### src/rtl/ex_issue_stage_pkg.sv
`default_nettype none
// ============================================================================
//  Module      : ex_issue_stage_pkg
//  Description : Shared ALU opcode enum, issue-stage widths, the buffered
//                entry type and the forwarding match helper.
//  Revision    : 1.0 - initial release
// ============================================================================
package ex_issue_stage_pkg;

  localparam int XLEN = 32;
  localparam int REGW = 5;

  // Operation codes understood by the execute-stage ALU.
  typedef enum logic [3:0] {
    ALU_ADD   = 4'd0,
    ALU_SUB   = 4'd1,
    ALU_AND   = 4'd2,
    ALU_OR    = 4'd3,
    ALU_XOR   = 4'd4,
    ALU_SLL   = 4'd5,
    ALU_SRL   = 4'd6,
    ALU_SRA   = 4'd7,
    ALU_SLT   = 4'd8,
    ALU_SLTU  = 4'd9,
    ALU_PASSY = 4'd10
  } AluOp;

  // One buffered issue entry (main or skid slot).
  typedef struct packed {
    logic            valid;
    AluOp            op;
    logic [XLEN-1:0] x;
    logic [XLEN-1:0] y;
    logic [REGW-1:0] rs1;
    logic [REGW-1:0] rs2;
    logic            use_rs1;
    logic            use_rs2;
    logic [REGW-1:0] rd;
    logic            wen;
  } ex_entry_t;

  // A bypass port matches an operand only when the operand really reads a
  // register other than x0 and the producer is writing that register.
  function automatic logic fwd_match(input logic            wen,
                                     input logic [REGW-1:0] rd,
                                     input logic            use_rs,
                                     input logic [REGW-1:0] rs);
    return use_rs && (rs != '0) && wen && (rd == rs);
  endfunction

endpackage
`default_nettype wire

### src/rtl/ex_issue_stage_if.sv
`default_nettype none
// ============================================================================
//  Module      : ex_issue_stage_if
//  Description : Decode-side valid/ready entry bus plus the ALU / EX-MEM side
//                outputs of the issue stage. The master modport is the
//                environment (decode + downstream), slave is the issue stage.
//  Revision    : 1.0 - initial release
// ============================================================================
interface ex_issue_stage_if;
  import ex_issue_stage_pkg::*;

  logic            in_valid;
  logic            in_ready;
  AluOp            in_op;
  logic [XLEN-1:0] in_x;
  logic [XLEN-1:0] in_y;
  logic [REGW-1:0] in_rs1;
  logic [REGW-1:0] in_rs2;
  logic            in_use_rs1;
  logic            in_use_rs2;
  logic [REGW-1:0] in_rd;
  logic            in_wen;

  logic            out_valid;
  logic            out_ready;
  logic [XLEN-1:0] alu_x;
  logic [XLEN-1:0] alu_y;
  AluOp            alu_s;
  logic [REGW-1:0] out_rd;
  logic            out_wen;

  modport master (
    output in_valid, in_op, in_x, in_y, in_rs1, in_rs2,
           in_use_rs1, in_use_rs2, in_rd, in_wen, out_ready,
    input  in_ready, out_valid, alu_x, alu_y, alu_s, out_rd, out_wen
  );

  modport slave (
    input  in_valid, in_op, in_x, in_y, in_rs1, in_rs2,
           in_use_rs1, in_use_rs2, in_rd, in_wen, out_ready,
    output in_ready, out_valid, alu_x, alu_y, alu_s, out_rd, out_wen
  );

endinterface
`default_nettype wire

### src/rtl/ex_issue_stage_fwd_mux.sv
`default_nettype none
// ============================================================================
//  Module      : ex_fwd_mux
//  Description : Resolves one stored operand against the MEM and WB bypass
//                ports (MEM has priority). The hit flag tells the owner to
//                write the resolved value back into its stored operand.
//                Build macro: EX_FWD_EN (undefined = pass stored value, no hit).
//  Revision    : 1.0 - initial release
// ============================================================================
module ex_fwd_mux
  import ex_issue_stage_pkg::*;
(
  input  wire logic [XLEN-1:0] i_val,
  input  wire logic [REGW-1:0] i_rs,
  input  wire logic            i_use,
  input  wire logic            i_mem_wen,
  input  wire logic [REGW-1:0] i_mem_rd,
  input  wire logic [XLEN-1:0] i_mem_data,
  input  wire logic            i_wb_wen,
  input  wire logic [REGW-1:0] i_wb_rd,
  input  wire logic [XLEN-1:0] i_wb_data,
  output logic      [XLEN-1:0] o_val,
  output logic                 o_hit
);

`ifdef EX_FWD_EN
  // Priority select: MEM is the younger producer, so it wins over WB.
  always_comb begin
    o_val = i_val;
    o_hit = 1'b0;
    if (fwd_match(i_mem_wen, i_mem_rd, i_use, i_rs)) begin
      o_val = i_mem_data;
      o_hit = 1'b1;
    end else if (fwd_match(i_wb_wen, i_wb_rd, i_use, i_rs)) begin
      o_val = i_wb_data;
      o_hit = 1'b1;
    end
  end
`else
  // Hazards are interlocked in decode; bypass inputs are deliberately unused.
  wire logic w_unused_fwd = ^{i_rs, i_use, i_mem_wen, i_mem_rd, i_mem_data,
                              i_wb_wen, i_wb_rd, i_wb_data};

  assign o_val = i_val;
  assign o_hit = 1'b0;
`endif

endmodule
`default_nettype wire

### src/rtl/ex_issue_stage.sv
`default_nettype none
// ============================================================================
//  Module      : ex_issue_stage
//  Description : ID/EX issue stage. Two-entry (main + skid) buffer behind a
//                valid/ready handshake, MEM/WB operand forwarding with
//                in-place refresh of stalled entries, synchronous flush.
//                Build macro: EX_FWD_EN enables forwarding and refresh.
//  Revision    : 1.0 - initial release
// ============================================================================
module ex_issue_stage
  import ex_issue_stage_pkg::*;
(
  input  wire logic            clk,
  input  wire logic            rst,
  input  wire logic            flush,
  input  wire logic            fwd_mem_wen,
  input  wire logic [REGW-1:0] fwd_mem_rd,
  input  wire logic [XLEN-1:0] fwd_mem_data,
  input  wire logic            fwd_wb_wen,
  input  wire logic [REGW-1:0] fwd_wb_rd,
  input  wire logic [XLEN-1:0] fwd_wb_data,
  ex_issue_stage_if.slave      bus
);

  ex_entry_t       r_main;
  ex_entry_t       r_skid;

  ex_entry_t       w_in_entry;
  ex_entry_t       w_main_ref;
  ex_entry_t       w_skid_ref;
  logic            w_accept;
  logic            w_pop;
  logic            w_in_ready;

  logic [XLEN-1:0] w_mx;
  logic [XLEN-1:0] w_my;
  logic [XLEN-1:0] w_sx;
  logic [XLEN-1:0] w_sy;
  logic            w_mx_hit;
  logic            w_my_hit;
  logic            w_sx_hit;
  logic            w_sy_hit;

  // Readiness depends only on stored state, never on out_ready.
  assign w_in_ready = !r_skid.valid && !rst;
  assign w_accept   = bus.in_valid && w_in_ready;
  assign w_pop      = r_main.valid && bus.out_ready;

  // Pack the decode-side fields into an entry.
  always_comb begin
    w_in_entry         = '0;
    w_in_entry.valid   = 1'b1;
    w_in_entry.op      = bus.in_op;
    w_in_entry.x       = bus.in_x;
    w_in_entry.y       = bus.in_y;
    w_in_entry.rs1     = bus.in_rs1;
    w_in_entry.rs2     = bus.in_rs2;
    w_in_entry.use_rs1 = bus.in_use_rs1;
    w_in_entry.use_rs2 = bus.in_use_rs2;
    w_in_entry.rd      = bus.in_rd;
    w_in_entry.wen     = bus.in_wen;
  end

  ex_fwd_mux u_fwd_main_x (
    .i_val(r_main.x), .i_rs(r_main.rs1), .i_use(r_main.use_rs1),
    .i_mem_wen(fwd_mem_wen), .i_mem_rd(fwd_mem_rd), .i_mem_data(fwd_mem_data),
    .i_wb_wen(fwd_wb_wen), .i_wb_rd(fwd_wb_rd), .i_wb_data(fwd_wb_data),
    .o_val(w_mx), .o_hit(w_mx_hit)
  );

  ex_fwd_mux u_fwd_main_y (
    .i_val(r_main.y), .i_rs(r_main.rs2), .i_use(r_main.use_rs2),
    .i_mem_wen(fwd_mem_wen), .i_mem_rd(fwd_mem_rd), .i_mem_data(fwd_mem_data),
    .i_wb_wen(fwd_wb_wen), .i_wb_rd(fwd_wb_rd), .i_wb_data(fwd_wb_data),
    .o_val(w_my), .o_hit(w_my_hit)
  );

  ex_fwd_mux u_fwd_skid_x (
    .i_val(r_skid.x), .i_rs(r_skid.rs1), .i_use(r_skid.use_rs1),
    .i_mem_wen(fwd_mem_wen), .i_mem_rd(fwd_mem_rd), .i_mem_data(fwd_mem_data),
    .i_wb_wen(fwd_wb_wen), .i_wb_rd(fwd_wb_rd), .i_wb_data(fwd_wb_data),
    .o_val(w_sx), .o_hit(w_sx_hit)
  );

  ex_fwd_mux u_fwd_skid_y (
    .i_val(r_skid.y), .i_rs(r_skid.rs2), .i_use(r_skid.use_rs2),
    .i_mem_wen(fwd_mem_wen), .i_mem_rd(fwd_mem_rd), .i_mem_data(fwd_mem_data),
    .i_wb_wen(fwd_wb_wen), .i_wb_rd(fwd_wb_rd), .i_wb_data(fwd_wb_data),
    .o_val(w_sy), .o_hit(w_sy_hit)
  );

  // Refreshed copies: forward-matched operands overwrite the stored ones.
  always_comb begin
    w_main_ref = r_main;
    w_skid_ref = r_skid;
    if (w_mx_hit) w_main_ref.x = w_mx;
    if (w_my_hit) w_main_ref.y = w_my;
    if (w_sx_hit) w_skid_ref.x = w_sx;
    if (w_sy_hit) w_skid_ref.y = w_sy;
  end

  // Buffer update: hold+refresh, skid->main move, or accept into a free slot.
  always_ff @(posedge clk) begin
    if (rst) begin
      r_main <= '0;
      r_skid <= '0;
    end else if (flush) begin
      r_main.valid <= 1'b0;
      r_skid.valid <= 1'b0;
    end else if (r_main.valid && !w_pop) begin
      // Main is stalled: both slots keep their (refreshed) contents.
      r_main <= w_main_ref;
      if (r_skid.valid) begin
        r_skid <= w_skid_ref;
      end else if (w_accept) begin
        r_skid <= w_in_entry;
      end
    end else if (r_skid.valid) begin
      // Main leaves and skid slides forward with refreshed operands.
      r_main <= w_skid_ref;
      if (w_accept) begin
        r_skid <= w_in_entry;
      end else begin
        r_skid.valid <= 1'b0;
      end
    end else if (w_accept) begin
      r_main <= w_in_entry;
    end else begin
      r_main.valid <= 1'b0;
    end
  end

  assign bus.in_ready  = w_in_ready;
  assign bus.out_valid = r_main.valid;
  assign bus.alu_x     = r_main.valid ? w_mx      : '0;
  assign bus.alu_y     = r_main.valid ? w_my      : '0;
  assign bus.alu_s     = r_main.valid ? r_main.op : ALU_ADD;
  assign bus.out_rd    = r_main.valid ? r_main.rd : '0;
  assign bus.out_wen   = r_main.valid && r_main.wen;

endmodule
`default_nettype wire

### src/flat_wrapper.sv
// flat-port wrapper written by rule: the top's interface ports become plain ports
module ex_issue_stage_flat import ex_issue_stage_pkg::*;
  (clk, rst, flush, fwd_mem_wen, fwd_mem_rd, fwd_mem_data, fwd_wb_wen, fwd_wb_rd, fwd_wb_data, bus_in_valid, bus_in_op, bus_in_x, bus_in_y, bus_in_rs1, bus_in_rs2, bus_in_use_rs1, bus_in_use_rs2, bus_in_rd, bus_in_wen, bus_out_ready, bus_in_ready, bus_out_valid, bus_alu_x, bus_alu_y, bus_alu_s, bus_out_rd, bus_out_wen);
  ex_issue_stage_if bus_i ();
  input  wire logic clk;
  input  wire logic rst;
  input  wire logic flush;
  input  wire logic fwd_mem_wen;
  input  wire logic [REGW-1:0] fwd_mem_rd;
  input  wire logic [XLEN-1:0] fwd_mem_data;
  input  wire logic fwd_wb_wen;
  input  wire logic [REGW-1:0] fwd_wb_rd;
  input  wire logic [XLEN-1:0] fwd_wb_data;
  input wire logic [$bits(bus_i.in_valid)-1:0] bus_in_valid;
  input wire logic [$bits(bus_i.in_op)-1:0] bus_in_op;
  input wire logic [$bits(bus_i.in_x)-1:0] bus_in_x;
  input wire logic [$bits(bus_i.in_y)-1:0] bus_in_y;
  input wire logic [$bits(bus_i.in_rs1)-1:0] bus_in_rs1;
  input wire logic [$bits(bus_i.in_rs2)-1:0] bus_in_rs2;
  input wire logic [$bits(bus_i.in_use_rs1)-1:0] bus_in_use_rs1;
  input wire logic [$bits(bus_i.in_use_rs2)-1:0] bus_in_use_rs2;
  input wire logic [$bits(bus_i.in_rd)-1:0] bus_in_rd;
  input wire logic [$bits(bus_i.in_wen)-1:0] bus_in_wen;
  input wire logic [$bits(bus_i.out_ready)-1:0] bus_out_ready;
  output wire logic [$bits(bus_i.in_ready)-1:0] bus_in_ready;
  output wire logic [$bits(bus_i.out_valid)-1:0] bus_out_valid;
  output wire logic [$bits(bus_i.alu_x)-1:0] bus_alu_x;
  output wire logic [$bits(bus_i.alu_y)-1:0] bus_alu_y;
  output wire logic [$bits(bus_i.alu_s)-1:0] bus_alu_s;
  output wire logic [$bits(bus_i.out_rd)-1:0] bus_out_rd;
  output wire logic [$bits(bus_i.out_wen)-1:0] bus_out_wen;
  assign bus_i.in_valid = bus_in_valid;
  assign bus_i.in_op = bus_in_op;
  assign bus_i.in_x = bus_in_x;
  assign bus_i.in_y = bus_in_y;
  assign bus_i.in_rs1 = bus_in_rs1;
  assign bus_i.in_rs2 = bus_in_rs2;
  assign bus_i.in_use_rs1 = bus_in_use_rs1;
  assign bus_i.in_use_rs2 = bus_in_use_rs2;
  assign bus_i.in_rd = bus_in_rd;
  assign bus_i.in_wen = bus_in_wen;
  assign bus_i.out_ready = bus_out_ready;
  assign bus_in_ready = bus_i.in_ready;
  assign bus_out_valid = bus_i.out_valid;
  assign bus_alu_x = bus_i.alu_x;
  assign bus_alu_y = bus_i.alu_y;
  assign bus_alu_s = bus_i.alu_s;
  assign bus_out_rd = bus_i.out_rd;
  assign bus_out_wen = bus_i.out_wen;
  ex_issue_stage u_core (.clk(clk), .rst(rst), .flush(flush), .fwd_mem_wen(fwd_mem_wen), .fwd_mem_rd(fwd_mem_rd), .fwd_mem_data(fwd_mem_data), .fwd_wb_wen(fwd_wb_wen), .fwd_wb_rd(fwd_wb_rd), .fwd_wb_data(fwd_wb_data), .bus(bus_i));
endmodule
### config.mk
export PLATFORM = asap7
export DESIGN_NAME = ex_issue_stage_flat
export DESIGN_NICKNAME = d
export VERILOG_FILES = /design/src/rtl/ex_issue_stage_pkg.sv /design/src/rtl/ex_issue_stage_if.sv /design/src/rtl/ex_issue_stage_fwd_mux.sv /design/src/rtl/ex_issue_stage.sv /design/src/flat_wrapper.sv
export SDC_FILE = /design/constraint.sdc
export NUM_CORES = 1
export LEC_CHECK = 0
export BUFFER_PORTS_ARGS = -buffer_cell BUFx2_ASAP7_75t_R
export CAP_MARGIN = 20
export CORE_MARGIN = 1.5
export CORE_UTILIZATION = 55
export CORNER = BC
export CTS_BUF_LIST = BUFx2_ASAP7_75t_R
export DETAILED_ROUTE_END_ITERATION = 7
export HOLD_SLACK_MARGIN = 2.0
export PLACE_DENSITY = 0.83
export SLEW_MARGIN = 20
export SYNTH_ARGS = -nofsm -noshare
export SYNTH_HDL_FRONTEND = slang
export SYNTH_SLANG_ARGS = --single-unit
### constraint.sdc
# times in ps, capacitances in fF
create_clock -name clk -period 509 [get_ports clk]
set_input_delay 127.25 -clock clk [delete_from_list [all_inputs] [get_ports clk]]
set_output_delay 127.25 -clock clk [all_outputs]
set_load 2 [all_outputs]
# Yosys cells after proc, flatten, opt, wreduce, memory -nomap -nowiden
# Index checks and enable logic that the tools add are counted.
# totals
input_bits,167
latchBits,0
word_cells,49
ramBits,0
rom_bits,0
out_inout_bits,76
reg_bits,174
n_memories,0
# op_classes
muxes,12
n_reduce_logical,14
n_addsub,0
magnitude_cmp,0
shifts,0
div_mod_pow,0
n_mul,0
bitwise,2
n_eq_ne,1
# op_table
cell,count
$mux W87,5
$mux W86,1
$mux W82,1
$mux W32,2
$reduce_bool A2 Y1,3
$logic_and A1 B1 Y1,5
$mux W5,1
$reduce_and A5 Y1,1
$mux W4,1
$logic_not A1 Y1,3
$reduce_and A3 Y1,1
$ne A2 B2 Y1 const B,1
$not A1 Y1,2
$reduce_or A2 Y1,1
$mux W1,1

# Depth between registers and ports, before layout
# Gate-level depths: netlist of the first run.
# logic_depth
ltp_word,6
mapped_depth,7
ltp_nobuf,4

# Cells and area by module
# Synthesis of the first run repeated with hierarchy kept, for this count alone.
# hier_totals
hier_cells,1618
hier_area_um2,184.233
# modules_own_cells
module,area_per_inst_um2,seq_area_each_um2,cells_each,n_inst
ex_issue_stage,174.435,50.738,1482,1
ex_fwd_mux,2.449,0.000,34,4

# Least setup slack after synthesis of the first run
# OpenSTA, ideal clock, no wires.
# synth_path
kind,input-to-output
start,in rst
end,out bus_in_ready
n_path_buf,1
slack_ps,210.1
stages,3
arrival_ps,171.7
t_required_ps,381.8
cell_sequence,INVx1 BUFx2 AND2x2
# synth_via
elab_chain_cells,2
# synth_rtl
item,line_no,source
from (decl),flat_wrapper.sv:6,input wire logic rst;
$logic_not A1 Y1,ex_issue_stage.sv:45,assign w_in_ready = !r_skid.valid && !rst;
$logic_and A1 B1 Y1,ex_issue_stage.sv:45,
to (decl),flat_wrapper.sv:25,output wire logic [$bits(bus_i.in_ready)-1:0] bus_in_ready;
# No other way between the ends.

# Worst setup path after layout of the first run
# layout_path
start,"reg u_core.r_main, in the netlist u_core.bus.out_valid"
end,out bus_alu_s[3]
# layout_via
elab_chain_cells,1
# layout_rtl
item,line_no,source
from (decl),ex_issue_stage.sv:25,ex_entry_t r_main;
from (signal assigned),ex_issue_stage.sv:112,r_main <= w_main_ref;
from (signal assigned),ex_issue_stage.sv:120,r_main <= w_skid_ref;
from (signal assigned),ex_issue_stage.sv:127,r_main <= w_in_entry;
$mux W4,ex_issue_stage.sv:137,assign bus.alu_s = r_main.valid ? r_main.op : ALU_ADD;
to (decl),flat_wrapper.sv:29,output wire logic [$bits(bus_i.alu_s)-1:0] bus_alu_s;
# No other way between the ends.

==> results of run 1 <==
-- logic make-up after synthesis --
group | after synthesis | share of synthesized area (%)
flops | 150 | 42.8
buf+inv | 225 | 12.8
compound gates | 224 | 24.5
simple gates | 232 | 19.9
-- state kept, by name, summed over array words and instances, names as in the netlist --
register              flops
u_core.r_skid            75
u_core.r_main            74
u_core.bus.out_valid      1
-- power groups by stage --
stage | registers (µW) | clock network [µW] | logic (µW)
6_report | 471 | 228 | 88.3
5_1_grt | 473 | 245 | 92.9
4_1_cts | 472 | 231 | 88.4
3_5_place_dp | 489 | 0 | 88.1
3_3_place_gp | 489 | 0 | 87.7
2_1_floorplan | 488 | 0 | 69.8
-- tightest hold or removal path, cell delays in order, from the launching register on --
cell and delay, ps:
DFFHQNx1 40, INVx1 5, AO22x1 14
-- metrics by stage --
step,instances,total power (µW),hold WS (ps),setup slack (ps),cell area [µm²]
3_5_place_dp,1023,577,44.5,175,111
6_report,1054,787,45.7,123,114
5_1_grt,1054,810,47.1,121,114
3_3_place_gp,1023,577,44.4,177,111
4_1_cts,1054,791,46.0,165,114
2_1_floorplan,831,558,43.7,210,102
-- per-layer routing --
layer | up-vias | part of all wire [%]
M6 | 0 | 0
M7 | - | 0
M2 | 3669 | 38
M4 | 101 | 11
M3 | 436 | 45
M1 | 2951 | -
M5 | 0 | 5.5
-- cell usage after synthesis --
master    count
OA21x2        2
NOR2x2        1
BUFx3        18
AO22x1       74
OR2x2         1
INVx1       152
NAND2x1       1
DFFHQNx1    150
AND3x1        1
NOR2x1      151
BUFx6f       11
BUFx2        44
OA211x2      74
AO21x1       74
AND2x2        1
AND4x1        2
OR3x1        74
-- cell type report --
type                    count  area (µm²)
well taps                 100        2.92
fillers                   977        70.2
inverters                 152        6.65
multi-input cells         456        45.4
clock inverters            14        1.27
flip-flops and latches    150        43.8
repair buffers            165        12.2
clock buffers              17        1.24
-- how the worst max path moves through the flow --
stage	endpoint	startpoint	slack [ps]
6_report	bus_alu_s[3]	u_core.bus.out_valid	123
5_1_grt	bus_alu_y[31]	u_core.bus.out_valid	121
4_1_cts	bus_alu_y[29]	u_core.bus.out_valid	165
3_5_place_dp	u_core.r_skid[24]	bus_out_ready	175
3_3_place_gp	u_core.r_main[24]	bus_out_ready	177
2_1_floorplan	bus_in_ready	rst	210
==> qor.yml, run 1 <==
cts_root_buf: "BUFx2"
busiest_layer: "M2"
grt_pass1_vias: 6565
hold_path.class: "register to register"
drc: 0
first_pass_iters: 3
status: "finished clean"
io_buffers: 154
grt_max_degree: 76
crit_buf_inv: 2
ir_drop_v: 0.00209
r2r_slack_ps: 236
avgSynthCellArea_um2: 0.123
postCtsSetupBuffers: 0
nets: 1109
fmax_mhz: 2590
critPathRequiredTime_ps: 382
cts-htree-levels: 4
relSlewSlack_pct: 34.8
synth_top_area_cell: "DFFHQNx1"
holdPathEnd: "u_core.r_skid[67]"
finalCritPeriodShare_pct: 75.8
post_drt_wl_per_cell_um: 1.90
grtUsagem4_pct: 3.71
utilization_pct: 61.8
synth_top_area_share_pct: 42.8
cts_tree: "done"
worstSkewPairLatency_ps: 59
startpoint_type: "register"
seqPwrFrac_pct: 59.9
ys_types: 17
crit_chain: "BUFx6f > NOR2x1 > BUFx2"
setup_viol: 0
cts_hold_buf: 0
chipWidth_um: 16.6
power_density_nw_per_um2: 6940
crit_fanout: 75
yosysSeqAreaShare_pct: 42.8
drv_cap: 0
rows: 50
min-delay-start: "u_core.r_skid[67]"
worst-path-stages: 3
wl_m4_um: 220
hpwl_um: 1300
sw_frac_of_total_pct: 28.3
fin_skew_ps: 4.94
routed-via-count: 7157
syn_nets: 998
slowest_stage: "DFFHQNx2"
layout_common_cells: "171 x BUFx2, 152 x INVx1, 151 x NOR2x1, 148 x DFFHQNx1"
grt_util_m2_pct: 19.1
grt.total_usage_pct: 8.73
period_needed_ps: 386
routed_wl_um: 2000
crit_path_end_kind: "output port"
ys_ff_latch: 150
place.gp.congestion: 0.539
coreArea_um2: 184
intPower_uw: 564
slowest_delay_ps: 50
worst_pin_slew_ps: 209
maxSlewViolCount: 0
start_util_pct: 55.6
ant_nets: 0
cts.sinks: 150
dr_wl_m3_um: 910
use_m3_pct: 16.4
cts.repair.resized: 0
area_growth_pct: 11.1
finalHoldViolCount: 0
grt_pass1_wl_um: 3190
num_io_pins: 243
p_comb_share_pct: 11.2
reg2reg_depth: 4
rsz0062_at_grt: "false"
yosys_warnings: 1
clkTransAtPathRegs_ps: 29
drive_gt1_share_pct: 29.0
hold_depth: 2
rr_endpoint: "u_core.r_skid[24]"
cts_buffers: 17
antenna_cells: 0
p_clk_share_pct: 28.9
syn_area_um2: 102
synth_cells: 831
r2r_start: "u_core.r_skid[86]"
grt.overflow.total: 0
layout_commonest_cell: "BUFx2"
drt_iter0_markers: 148
viasPerCell: 6.79
cts.path.max_buffers: 2
fp.dieH_um: 16.6
synth.area.top_cells: "DFFHQNx1 43%, NOR2x1 13%, AO22x1 9.5%"
p_leak_uw: 0.0628
crit_arrival_ps: 258
netSwitchingPower_uw: 223
crit_type: "register to output port"
wl_m2_um: 759
critPathTopFamily: "buffers and inverters"
dieArea_um2: 277
final.setup.tns_ps: 0
Note: power is estimated with default switching activity, not from simulation.
==> run 2, diff against run 1 <==
- ABC_AREA: not set -> 1
- CORE_UTILIZATION: 55 -> 51
- PLACE_DENSITY: 0.83 -> 0.78
- clock period: 509 -> 320 ps (I/O delays scaled with it)
==> qor.yml, run 2 <==
place.gp.congestion: 0.531  # was 0.539
finalPower_uw: 1330  # was 787 µW
grt_pass1_vias: 7869  # was 6565
maxSlewViolCount: 0  # unchanged
layout_commonest_cell: "AOI21x1"  # was BUFx2
viasPerCell: 6.87  # was 6.79
finalCritPeriodShare_pct: 87.7
cts_buffers: 17  # unchanged
antenna_cells: 0  # unchanged
fp.dieH_um: 18.9  # was 16.6 µm
grt_max_degree: 75  # was 76
ant_nets: 0  # unchanged
power_density_nw_per_um2: 9420  # was 6940 nW/µm²
p_comb_share_pct: 14.1  # was 11.2%
fmax_mhz: 3570
final.setup.tns_ps: 0  # unchanged
layout_common_cells: "223 x AOI21x1, 170 x BUFx2, 151 x INVx1, 149 x OAI21x1"  # was 171 x BUFx2, 152 x INVx1, 151 x NOR2x1, 148 x DFFHQNx1
period_needed_ps: 280
start_util_pct: 51.8  # was 55.6%
crit_arrival_ps: 200  # was 258 ps
crit_type: "register to output port"  # unchanged
dp.cells: 1207  # was 1023
io_buffers: 154  # unchanged
hold_path.class: "input pin to register"  # was register to register
avgSynthCellArea_um2: 0.129  # was 0.123 µm²
status: "finished clean"  # unchanged
use_m3_pct: 15.5  # was 16.4%
worstSkewPairLatency_ps: 62  # was 59 ps
drive_gt1_share_pct: 20.3  # was 29.0%
worst_pin_slew_ps: 208  # was 209 ps
clkTransAtPathRegs_ps: 33  # was 29 ps
cts.path.max_buffers: 2  # unchanged
routed_wl_um: 2390  # was 2000 µm
relSlewSlack_pct: 34.9  # was 34.8%
nets: 1277  # was 1109
p_leak_uw: 0.0777  # was 0.0628 µW
grt.overflow.total: 0  # unchanged
synth_cells: 998  # was 831
finalHoldViolCount: 0  # unchanged
largest_register_ffs: 75  # unchanged
chipWidth_um: 18.9  # was 16.6 µm
cts_root_buf: "BUFx2"  # unchanged
yosysSeqAreaShare_pct: 34.1  # was 42.8%
startpoint_type: "register"  # unchanged
postCtsSetupBuffers: 0  # unchanged
coreArea_um2: 248  # was 184 µm²
synth_top_area_share_pct: 34.1  # was 42.8%
async_flop_share_pct: 0  # unchanged
synthFlopType: "DFFHQNx1"  # unchanged
crit_start: "u_core.bus.out_valid"  # unchanged
syn_nets: 1165  # was 998
rows: 58  # was 50
synth.most_common_cell: "AOI21x1"  # was INVx1
instances_no_fill: 1239  # was 1054
drc: 0  # unchanged
first_pass_iters: 4  # was 3
cts_tree: "done"  # unchanged
area_growth_pct: 10.0  # was 11.1%
seqPwrFrac_pct: 55.9  # was 59.9%
grt.total_usage_pct: 8.27  # was 8.73%
sw_frac_of_total_pct: 32.7  # was 28.3%
post_drt_wl_per_cell_um: 1.93  # was 1.90 µm
synth_top_area_cell: "DFFHQNx1"  # unchanged
final.setup.worst_slack_ps: 39.5  # was 123 ps
r2r_slack_ps: 92  # was 236 ps
num_io_pins: 243  # unchanged
fin_skew_ps: 5.40  # was 4.94 ps
pre_cts_slack_ps: 72.5  # was 175 ps
netSwitchingPower_uw: 435  # was 223 µW
yosys_warnings: 1  # unchanged
grt_pass1_wl_um: 3920  # was 3190 µm
crit_fanout: 29  # was 75
cts-htree-levels: 4  # unchanged
grt_util_m2_pct: 19.2  # was 19.1%
crit_path_end_kind: "output port"  # unchanged
dieArea_um2: 356  # was 277 µm²
synth.area.top_cells: "DFFHQNx1 34%, AOI21x1 20%, OAI21x1 14%"  # was DFFHQNx1 43%, NOR2x1 13%, AO22x1 9.5%
setup_viol: 0  # unchanged
r2r_start: "u_core.bus.out_valid"  # was u_core.r_skid[86]
ir_drop_v: 0.00255  # was 0.00209 V
ys_types: 16  # was 17
grtUsagem4_pct: 3.48  # was 3.71%
cts.repair.resized: 0  # unchanged
critPathRequiredTime_ps: 240  # was 382 ps
drv_cap: 0  # unchanged
syn_area_um2: 128  # was 102 µm²
fill_cells: 1306  # was 977
hpwl_um: 1650  # was 1300 µm
drt_iter0_markers: 104  # was 148
rsz0062_at_grt: "false"  # unchanged
synthTopCellsByCount: "223 x AOI21x1, 151 x INVx1, 150 x DFFHQNx1, 150 x NOR2x1, 149 x OAI21x1"  # was 152 x INVx1, 151 x NOR2x1, 150 x DFFHQNx1
p_clk_share_pct: 30.0  # was 28.9%
ys_ff_latch: 150  # unchanged
busiest_layer: "M2"  # unchanged
cts_hold_buf: 0  # unchanged
regMostFlops: "u_core.r_skid"  # unchanged
cts.sinks: 150  # unchanged
intPower_uw: 896  # was 564 µW
min-delay-start: "rst"  # was u_core.r_skid[67]
routed-via-count: 8514  # was 7157
[run 2: cell types whose count changed after synthesis, sizes merged, moves of 18 or more]
cell	change
NAND3	+76
AO22	-74
AO21	-74
BUF	+18
OR3	-74
OA211	-73
AOI21	+223
OAI21	+149
[run 2: layer usage]
layer	vias to the layer above	share of wire, %	wire, µm
M2	4597	41	968
M6	0	0	0
M4	88	9.7	232
M5	0	3.8	91
M1	3436	-	-
M3	393	46	1100
M7	-	0	0
[run 2: final cells by class]
cell class	instances	area, µm²	share of cell area [%]
inverter	153	6.77	4.79
timing repair buffer	184	14.8	10.5
sequential	150	43.8	31.0
clock inverter	15	1.52	1.07
tap	116	3.38	2.39
clock buffer	17	1.24	0.877
multi-input combinational	604	69.8	49.4
[run 2: path summary, 6_finish.rpt]
check | end | cells after the start
min reg2reg | u_core.r_main[61] | 3
max | bus_alu_y[31] | 3
max reg2reg | u_core.r_skid[70] | 6
min | u_core.r_skid[0] | 2
[run 2: logic make-up after synthesis]
| logic type | Yosys count | synth area share, % |
|---|---|---|
| AND/OR/NAND/NOR | 229 | 20.0 |
| AO/OA/AOI/OAI | 373 | 33.9 |
| buffers and inverters | 244 | 11.8 |
| flip-flops | 150 | 34.1 |
| XOR/XNOR | 2 | 0.250 |
[run 2: power groups by stage]
stage | Sequential [µW] | Clock (µW) | Combinational (µW)
2_1_floorplan | 769 | 0 | 144
6_report | 743 | 399 | 188
4_1_cts | 743 | 405 | 189
3_3_place_gp | 771 | 0 | 188
3_5_place_dp | 771 | 0 | 189
5_1_grt | 745 | 426 | 197
[run 2: stage by stage]
stage	utilization (%)	cell area, µm²	hold slack [ps]
2_1_floorplan	-	128	44.2
4_1_cts	57.0	141	24.9
5_1_grt	57.0	141	23.1
3_5_place_dp	55.9	139	45.2
3_3_place_gp	55.9	139	44.8
6_report	57.0	141	27.9
[run 2: worst max-delay path, stage by stage (launching register included)]
cell and delay, ps:
DFFHQNx2 50, BUFx3 42, NOR2x1 18, BUFx2 19
==> run 3, diff against run 2 <==
- CORE_MARGIN: 1.5 -> not set
- GPL_ROUTABILITY_DRIVEN: not set -> 0
==> qor.yml, run 3 (synthesis results as in run 2) <==
layout_commonest_cell: "AOI21x1"  # unchanged
drv_cap: 0  # unchanged
chipWidth_um: 17.9  # was 18.9 µm
relSlewSlack_pct: 53.5  # was 34.9%
hold-worst-slack_ps: 33.0  # was 27.9 ps
io_buffers: 154  # unchanged
drt_iter0_markers: 138  # was 104
setup_viol: 0  # unchanged
crit_chain: "BUFx6f > NOR2x1 > BUFx2"  # was BUFx3 > NOR2x1 > BUFx2
crit_type: "register to output port"  # unchanged
worst_pin_slew_ps: 149  # was 208 ps
fill_cells: 1315  # was 1306
seqCellArea_um2: 43.8  # unchanged
clkTransAtPathRegs_ps: 33  # about the same
drc: 0  # unchanged
cts_buffers: 17  # unchanged
cts_tree: "done"  # unchanged
rsz0062_at_grt: "false"  # unchanged
cts_root_buf: "BUFx2"  # unchanged
cts-htree-levels: 4  # unchanged
critPathRequiredTime_ps: 240  # about the same
fp.dieH_um: 17.9  # was 18.9 µm
viasPerCell: 6.77  # was 6.87
dieArea_um2: 319  # was 356 µm²
maxSlewViolCount: 0  # unchanged
rows: 58  # unchanged
num_io_pins: 243  # unchanged
crit_path_end_kind: "output port"  # unchanged
cts_hold_buf: 0  # unchanged
grt.total_usage_pct: 8.86  # was 8.27%
crit_fanout: 19  # was 29
startpoint_type: "register"  # unchanged
coreArea_um2: 248  # unchanged
layout_common_cells: "223 x AOI21x1, 173 x BUFx2, 151 x INVx1, 149 x OAI21x1"  # was 223 x AOI21x1, 170 x BUFx2, 151 x INVx1, 149 x OAI21x1
antenna_cells: 0  # unchanged
ant_nets: 0  # unchanged
power_density_nw_per_um2: 9330  # was 9420 nW/µm²
routed.top_layer: "M5"  # unchanged
crit_arrival_ps: 219  # was 200 ps
slowest_delay_ps: 84  # was 50 ps
wl_m2_um: 980  # was 968 µm
routed_wl_um: 2300  # was 2390 µm
fin_skew_ps: 5.20  # was 5.40 ps
largest_register_ffs: 75  # unchanged
nets: 1280  # was 1277
hold_path.class: "input pin to register"  # unchanged
finalCritPeriodShare_pct: 93.6  # was 87.7%
finalHoldViolCount: 0  # unchanged
wl_m4_um: 198  # was 232 µm
cts.sinks: 150  # unchanged
multi_input_comb_area_um2: 69.8  # unchanged
hpwl_um: 1600  # was 1650 µm
dr_wl_m3_um: 1040  # was 1100 µm
final.setup.tns_ps: 0  # unchanged
grt_max_degree: 99  # was 75
crit_buf_inv: 2  # unchanged
cts.repair.resized: 0  # unchanged
p_leak_uw: 0.0788  # was 0.0777 µW
start_util_pct: 51.8  # unchanged
worstSkewPairLatency_ps: 61  # was 62 ps
fmax_mhz: 3340  # was 3570 MHz
cts.path.max_buffers: 2  # unchanged
area_growth_pct: 10.1  # was 10.0%
drive_gt1_share_pct: 20.5  # was 20.3%
postCtsSetupBuffers: 0  # unchanged
regMostFlops: "u_core.r_skid"  # unchanged
first_pass_iters: 4  # unchanged
routed-via-count: 8403  # was 8514
grt_pass1_vias: 7872  # was 7869
status: "finished clean"  # unchanged
grt_pass1_wl_um: 3760  # was 3920 µm
grt.overflow.total: 0  # unchanged
slowest_stage: "DFFHQNx2"  # unchanged
post_drt_wl_per_cell_um: 1.85  # was 1.93 µm
ir_drop_v: 0.00315  # was 0.00255 V
period_needed_ps: 299  # was 280 ps
critPathTopFamily: "flip-flops"  # was buffers and inverters
==> run 3: changes by cell type in the layout (fill, tap and decap cells not counted), sizes merged <==
cell     previous run  this run
BUF               201       207
INV               167       165
CKINVDC             1         0
==> run 3: metal layers <==
| metal | global-route usage, % | vias up |
|---|---|---|
| M7 | 0 | - |
| M6 | 0 | 0 |
| M5 | 2.40 | 0 |
| M4 | 3.06 | 82 |
| M3 | 16.3 | 369 |
| M2 | 21.9 | 4510 |
| M1 | - | 3442 |
==> run 3: cell type report <==
cell class	instances	share of cell area [%]
inverter	153	4.79
multi-input combinational	604	49.4
clock inverter	12	0.691
sequential	150	31.0
timing repair buffer	187	10.7
tap	116	2.39
clock buffer	20	1.03
==> run 3: report_power, final <==
group,leakage [µW],switching (µW),internal (µW)
Sequential,0.0248,16.3,729
Combinational,0.0525,125,62.8
Clock,0.00157,279,106
==> run 3: final timing paths <==
check                           slack, ps  cells after the start                 start                end
worst max register to register         60                      5  u_core.bus.out_valid  u_core.r_skid[64]
worst min register to register         45                      3     u_core.r_skid[72]  u_core.r_main[72]
worst max-delay path                   21                      3  u_core.bus.out_valid      bus_alu_x[29]
worst min-delay path                   33                      3          bus_in_y[13]  u_core.r_main[31]
==> run 3: worst reg2reg max path: stages (launching register included) <==
cell and delay [ps]:
DFFHQNx2 84, NOR2x2 28, XOR2x2 56, BUFx6f 34, OAI21x1 35, AOI21x1 9
==> run 3: stage by stage <==
step           cells  power (µW)  util [%]  setup slack, ps  area, µm²
6_report        1242        1320      57.0             20.6        141
5_1_grt         1242        1350      57.0             11.7        141
4_1_cts         1241        1320      56.9             20.2        141
3_5_place_dp    1209         961      55.9             66.5        139
3_3_place_gp    1209         961      55.9             67.8        139
2_1_floorplan    998         913         -              116        128
